[src/rtl/sprite_fetch_arbiter.sv]
// Two-port arbiter for the shared combinational sprite texture ROM: renderer (A) over host/debug (B).
// Define SPRITE_ARB_FAIRNESS_EN to enable the B starvation counter and forced B grant.
module sprite_fetch_arbiter #(
   parameter int CHANNEL_BITS = 2,
   parameter int STARVE_LIMIT = 8
) (
   input  logic                      clk,
   input  logic                      reset_n,
   input  logic                      a_req,
   input  logic [5:0]                a_col,
   input  logic [5:0]                a_row,
   output logic                      a_ack,
   output logic                      a_valid,
   output logic [CHANNEL_BITS*3-1:0] a_data,
   input  logic                      b_req,
   input  logic [5:0]                b_col,
   input  logic [5:0]                b_row,
   output logic                      b_ack,
   output logic                      b_valid,
   output logic [CHANNEL_BITS*3-1:0] b_data,
   output logic [5:0]                rom_col,
   output logic [5:0]                rom_row,
   input  logic [CHANNEL_BITS*3-1:0] rom_val,
   output logic                      b_starved
);

   typedef enum logic [1:0] {GNT_NONE, GNT_A, GNT_B} gnt_t;

   gnt_t gnt;       // winner of the current cycle
   gnt_t last_gnt;  // winner of the previous cycle, drives the valid pulses

   // Last-grant state register
   always_ff @(posedge clk or negedge reset_n) begin
      if (!reset_n) begin
         last_gnt <= GNT_NONE;
      end else begin
         // NOTE: sequential state uses non-blocking assignments so every register samples pre-edge values.
         last_gnt <= gnt;
      end
   end

   // Grant decision
   always_comb begin
      // NOTE: default first so no path through the block leaves gnt unassigned (no latch).
      gnt = GNT_NONE;
      if (b_req && (!a_req || b_starved)) begin
         gnt = GNT_B;
      end else if (a_req) begin
         gnt = GNT_A;
      end
   end

   // Outputs: acks and ROM address follow the current winner, valids follow the last one
   always_comb begin
      a_ack   = (gnt == GNT_A);
      b_ack   = (gnt == GNT_B);
      a_valid = (last_gnt == GNT_A);
      b_valid = (last_gnt == GNT_B);
      rom_col = a_col;
      rom_row = a_row;
      if (gnt == GNT_B) begin
         rom_col = b_col;
         rom_row = b_row;
      end
   end

   // Each port's data register only loads on its own grant
   always_ff @(posedge clk or negedge reset_n) begin
      if (!reset_n) begin
         a_data <= '0;
         b_data <= '0;
      end else begin
         if (gnt == GNT_A) a_data <= rom_val;
         if (gnt == GNT_B) b_data <= rom_val;
      end
   end

`ifdef SPRITE_ARB_FAIRNESS_EN
   localparam logic [7:0] STARVE_MAX = 8'(STARVE_LIMIT);

   logic [7:0] starve_cnt;

   // Counts cycles B has been waiting; any gap in b_req forgets the history
   always_ff @(posedge clk or negedge reset_n) begin
      if (!reset_n) begin
         starve_cnt <= '0;
      end else if (!b_req || gnt == GNT_B) begin
         starve_cnt <= '0;
      end else if (starve_cnt != STARVE_MAX) begin
         starve_cnt <= starve_cnt + 8'd1;
      end
   end

   assign b_starved = (starve_cnt == STARVE_MAX);
`else
   assign b_starved = 1'b0;
`endif

endmodule

[config.mk]
export PLATFORM = asap7
export DESIGN_NAME = sprite_fetch_arbiter
export DESIGN_NICKNAME = d
export VERILOG_FILES = /design/src/rtl/sprite_fetch_arbiter.sv
export SDC_FILE = /design/constraint.sdc
export NUM_CORES = 1
export LEC_CHECK = 0
export BUFFER_PORTS_ARGS = -buffer_cell BUFx4_ASAP7_75t_R
export CORE_ASPECT_RATIO = 1.5
export CORE_UTILIZATION = 39
export CORNER = WC
export CTS_BUF_LIST = BUFx8_ASAP7_75t_R
export DETAILED_ROUTE_END_ITERATION = 12
export GPL_TIMING_DRIVEN = 0
export PLACE_DENSITY = 0.84
export REMOVE_ABC_BUFFERS = 1
export SYNTH_ARGS = -nofsm -noshare
export SYNTH_HDL_FRONTEND = slang
export SYNTH_SLANG_ARGS = --single-unit
[constraint.sdc]
# times in ps, capacitances in fF
create_clock -name clk -period 170 [get_ports clk]
set_clock_uncertainty 5 [all_clocks]
set_input_delay 17 -clock clk [delete_from_list [all_inputs] [get_ports clk]]
set_output_delay 17 -clock clk [all_outputs]
set_load 0.5 [all_outputs]
==> reports/metrics.yaml, run 1 <==
die:
  die_w_um: 6.43
  dieArea_sq_um: 55.6
  die_y_um: 8.65
  pin_count: 63
  coreArea_sq_um: 28.3
  initial_core_util: 0.405
  row_count: 24
global_routing:
  overflow: 0
  grt_pass1_wl_um: 605
  grt_max_degree: 21
  grtUsageTotal: 0.0867
  grt_pass1_vias: 1302
place:
  routabilityCongestion: 0.514
  postPlaceCellArea_sq_um: 19.0
  hpwlAfterDp_um: 255
  io_buffers: 61
logic_synthesis:
  synthCells: 89
  synth-async-reset-ratio: 1.00
  ys_seq_elements: 14
  synth.largest_area_cell: "DFFASRHQNx1"
  yosysSeqAreaShare: 0.462
  synth_top_area_share: 0.462
  synth_flop_cell: "DFFASRHQNx1"
  synth_common_cells: "16 x AND3x1, 14 x DFFASRHQNx1, 14 x INVx1, 12 x AO21x1, 12 x AO21x2"
  ys_warn_count: 1
  yosysUniqueCellTypes: 16
  yosysMostFrequentCell: "AND3x1"
  syn_area_sq_um: 11.5
  synth_area_leaders: "DFFASRHQNx1 46%, AND3x1 12%, AO21x2 11%"
  syn_avg_cell_area_sq_um: 0.129
power:
  leakagePower_nw: 294
  power.share.sequential: 0.276
  share_comb_of_total_power: 0.389
  power.density_nw_per_um2: 11200
  ir_worst_vdd_mv: 8.27
  power_frac_clock: 0.335
  p_switching_mw: 0.0640
  power_mw: 0.265
  swShare: 0.242
  internal_power_mw: 0.201
route:
  wl_m3_um: 210
  wl_per_cell_um: 1.65
  antenna_left: 0
  wirelength_um: 391
  via_per_inst: 5.22
  via_count: 1236
  detail_route.first_pass.iterations: 3
  drt-initial-drc-count: 12
  wl_m2_um: 106
  wl_m4_um: 45
  drc: 0
setup_path:
  critPathCaptureType: "output port"
  cp_data_required_time_ps: 148
  arrival_ps: 232
  path_class: "reg2out"
  worstSetupStartpointType: "flip-flop"
  worst-path-max-fanout: 2
sta:
  min_period_ps: 254
  rsz0062_at_grt: "true"
  hold-worst-slack_ps: 10.1
  fin_tns_setup_ps: -1258
  setup_viol: 38
  tightest_slew_ps: 95.9
  fin_ws_ps: -83.5
  max_freq_mhz: 3940
  drv_slew: 0
  relSlewSlack: 0.700
  hold_violations: 0
  final.period_utilization: 1.49
clocking:
  tritoncts: "done"
  clk_pin_slew_worst_paths_ps: 19
  clk_latency_ps: 61
  clockBufferDepth: 2
  cts_root_buf: "BUFx8"
  htreeDepth: 1
  cts_buffers: 3
  cts_sinks: 14
min_path:
  hp-class: "in2reg"
cells_and_area:
  syn2layout_area_growth_pct: 105
  fill_cells: 123
  nNetsFinal: 224
  drive_gt1_frac: 0.651
  antenna_cells: 0
  postLayoutCellArea_sq_um: 23.6
job:
  max_cap_violations: 0
status:
  status: "finished with violations"
  violations: "negative setup slack"
per-stage QoR:
stage                util  instances  setup WS, ps
finish              0.832        237         -83.5
global placement    0.671        204         -99.8
global route        0.832        237         -92.1
detailed placement  0.671        204          -101
CTS                 0.798        232         -83.9
floorplan               -         95         -22.9
flip-flops by register name, summed over array words and instances (netlist names):
| signal | count |
|---|---|
| a_data | 6 |
| last_gnt | 2 |
| b_data | 6 |
repair_timing:
item                                    4_1_cts  5_1_grt
hold endpoints to repair                     23        0
gates resized for setup                      56       19
pin swaps                                    16       11
gates cloned                                  3        0
endpoints found under the setup margin       35       39
hold buffers                                  5        0
setup buffers                                16        5
layer usage:
metal  global-route usage  vias to the layer above  part of all wire
M3                  0.183                       98              0.54
M5                 0.0504                        0             0.074
M7                      0                        -                 0
M2                  0.136                      629              0.27
M4                 0.0521                       39              0.12
M6                      0                        0                 0
M1                      -                      470                 -
cell type report:
| class | count | area [sq um] | share of cell area |
|---|---|---|---|
| Timing Repair Buffer | 87 | 9.58 | 0.406 |
| Tap cell | 48 | 1.40 | 0.0593 |
| Tie cell | 15 | 0.656 | 0.0278 |
| Timing Repair inverter | 2 | 0.233 | 0.00989 |
| Sequential cell | 14 | 5.31 | 0.225 |
| Multi-Input combinational cell | 52 | 4.87 | 0.206 |
| Inverter | 15 | 0.846 | 0.0358 |
| Clock buffer | 4 | 0.700 | 0.0297 |
worst max-delay path, cell delays in order, from the launching register on:
cell         delay [ps]
DFFASRHQNx1          84
INVx1                26
AND2x2               37
BUFx6f               23
layout by cell type (no fill, tap or decap):
cell type / count
BUFx4: 33
AND3x1: 16
DFFASRHQNx1: 14
TIEHIx1: 14
BUFx2: 14
BUFx6f: 14
AO21x2: 12
AO21x1: 12
BUFx4f: 12
BUFx3: 11
INVx1: 8
AND2x2: 7
INVx2: 6
BUFx8: 4
BUFx12f: 3
INVx8: 2
NAND2x2: 2
OA21x2: 2
NOR2x1: 1
TIELOx1: 1
INVx4: 1
path summary, 6_finish.rpt:
check	slack, ps	startpoint	end	cells after the start
setup / recovery	-84	last_gnt[1]	b_valid	3
hold / removal	10	b_req	b_data[0]	3
setup reg to reg	-57	b_data[1]	b_data[1]	4
hold reg to reg	108	b_data[5]	b_data[5]	2
max in group asynchronous	121	reset_n	b_data[0]	3
min in group asynchronous	13	reset_n	b_data[2]	3
power by group through the flow:
stage | Sequential [mW] | Combinational, mW | Clock, mW
floorplan | 0.0731 | 0.0288 | 0
global placement | 0.0734 | 0.0743 | 0
detailed placement | 0.0734 | 0.0754 | 0
CTS | 0.0723 | 0.0958 | 0.0882
global route | 0.0735 | 0.108 | 0.0909
finish | 0.0731 | 0.103 | 0.0887
kinds of logic after synthesis:
| group | share of synthesized area |
|---|---|
| AND/OR/NAND/NOR | 0.195 |
| other | 0.00761 |
| flip-flops | 0.462 |
| buffers and inverters | 0.119 |
| AO/OA/AOI/OAI | 0.216 |
No activity file was read; power rests on OpenSTA's default activity.
==> run 2: changes to the inputs <==
RECOVER_POWER = 100   (was not set)
==> run 2 against run 1 <==
Effect of this change:
- the flow still finishes with violations (negative setup slack)
- via count shrank 0.49%
- total power shrank 0.46%
- sequential share of layout area grew 0.24 points
- worst hold slack lost 0.58 ps
- highest routed layer unchanged
==> reports/metrics.yaml, run 2 (synthesis gave the netlist of run 1 again) <==
status:
  status: "finished with violations"
  violations: "negative setup slack"
global_routing:
  overflow: 0
  grtUsageTotal: 0.0867
  grt_max_degree: 21
  grt_pass1_wl_um: 605
  grt_pass1_vias: 1302
clocking:
  clockBufferDepth: 2
  htreeDepth: 1
  cts_root_buf: "BUFx8"
  cts_buffers: 3
  tritoncts: "done"
  cts_sinks: 14
  clk_pin_slew_worst_paths_ps: 19
  clk_latency_ps: 61
route:
  detail_route.first_pass.iterations: 3
  wirelength_um: 392
  wl_m2_um: 106
  drt-initial-drc-count: 15
  wl_m3_um: 209
  via_per_inst: 5.19
  wl_m4_um: 46
  antenna_left: 0
  drc: 0
  via_count: 1230
  wl_per_cell_um: 1.65
power:
  power.density_nw_per_um2: 11300
  power_mw: 0.264
  ir_worst_vdd_mv: 8.28
  leakagePower_nw: 289
die:
  initial_core_util: 0.405
  die_y_um: 8.65
  dieArea_sq_um: 55.6
  pin_count: 63
  die_w_um: 6.43
  row_count: 24
  coreArea_sq_um: 28.3
setup_path:
  cp_data_required_time_ps: 148
  crit_path_start: "last_gnt[1]"
  worstReg2RegStart: "b_data[1]"
  path_class: "reg2out"
  reg2reg_to: "b_data[1]"
  critPathCaptureType: "output port"
  arrival_ps: 232
  worstSetupStartpointType: "flip-flop"
  reg2reg_slack_ps: -56
  crit_path_end: "b_valid"
  reg2reg_depth: 4
  worst-path-max-fanout: 2
cells_and_area:
  antenna_cells: 0
  nNetsFinal: 224
  mostFrequentLayoutCells: "33 x BUFx4, 16 x AND3x1, 15 x BUFx2"
  final_common_cell: "BUFx4"
  syn2layout_area_growth_pct: 103
  top_regs: "a_data x6, b_data x6, last_gnt x2"
  fill_cells: 123
  drive_gt1_frac: 0.646
  postLayoutCellArea_sq_um: 23.3
job:
  max_cap_violations: 0
sta:
  drv_slew: 0
  min_period_ps: 254
  final.period_utilization: 1.49
  tightest_slew_ps: 96.4
  relSlewSlack: 0.699
  fin_ws_ps: -83.6
  rsz0062_at_grt: "true"
  max_freq_mhz: 3940
  setup_viol: 34
  hold_violations: 0
min_path:
  hp-class: "in2reg"
place:
  routabilityCongestion: 0.514
  postPlaceCellArea_sq_um: 19.0
  io_buffers: 61
  hpwlAfterDp_um: 255
-- run 2: repair_timing --
| item | 4_1_cts | 5_1_grt |
|---|---|---|
| gates resized for setup | 56 | 19 |
| endpoints found under the setup margin | 35 | 39 |
| pin swaps | 16 | 11 |
| setup buffers | 16 | 5 |
| endpoints found under the hold margin | 23 | 0 |
| cloned | 3 | 0 |
| hold buffers | 5 | 0 |
-- run 2: layout make-up --
| cell class | instances | area, sq um | area share |
|---|---|---|---|
| tie cells | 15 | 0.656 | 0.0281 |
| repair inverters | 2 | 0.233 | 0.00999 |
| inverters | 15 | 0.846 | 0.0362 |
| clock buffers | 4 | 0.700 | 0.0300 |
| repair buffers | 87 | 9.39 | 0.402 |
| flip-flops and latches | 14 | 5.31 | 0.227 |
| well taps | 48 | 1.40 | 0.0600 |
| multi-input cells | 52 | 4.81 | 0.206 |
-- run 2: power by group --
group          switching (mW)  leakage [nW]  total (mW)  internal [mW]
logic                  0.0339           242       0.102         0.0674
clock network          0.0267          13.2      0.0889         0.0622
registers             0.00318          33.4      0.0731         0.0699
total                  0.0638           289       0.264          0.199
-- run 2: per-layer routing --
metal	global-route usage	part of all wire
M2	0.136	0.27
M3	0.183	0.53
M4	0.0521	0.12
M5	0.0504	0.074
M6	0	0
M7	0	0
-- run 2: worst min path at each step --
stage	start	to	slack [ps]	cells past startpoint
5_1_grt	b_req	b_data[5]	11	3
4_1_cts	a_req	last_gnt[1]	3	4
3_3_place_gp	reset_n	b_data[2]	22	1
3_5_place_dp	reset_n	b_data[4]	23	1
6_report	b_req	b_data[1]	10	3
2_1_floorplan	reset_n	a_data[0]	-16	0
-- run 2: worst max-delay path, cell delays in order, from the launching register on --
cell and delay (ps):
DFFASRHQNx1 84, INVx1 26, AND2x2 37, BUFx6f 23
-- run 2: metrics by stage --
stage	TNS (ps)	instances	util	hold WS [ps]	setup slack, ps
3_5_place_dp	-1982	204	0.671	23.3	-101
4_1_cts	-1256	232	0.798	3.22	-83.9
2_1_floorplan	-79.7	95	-	-16.2	-22.9
3_3_place_gp	-1940	204	0.671	21.9	-99.8
5_1_grt	-1521	237	0.824	10.6	-92.1
6_report	-1314	237	0.824	9.52	-83.6
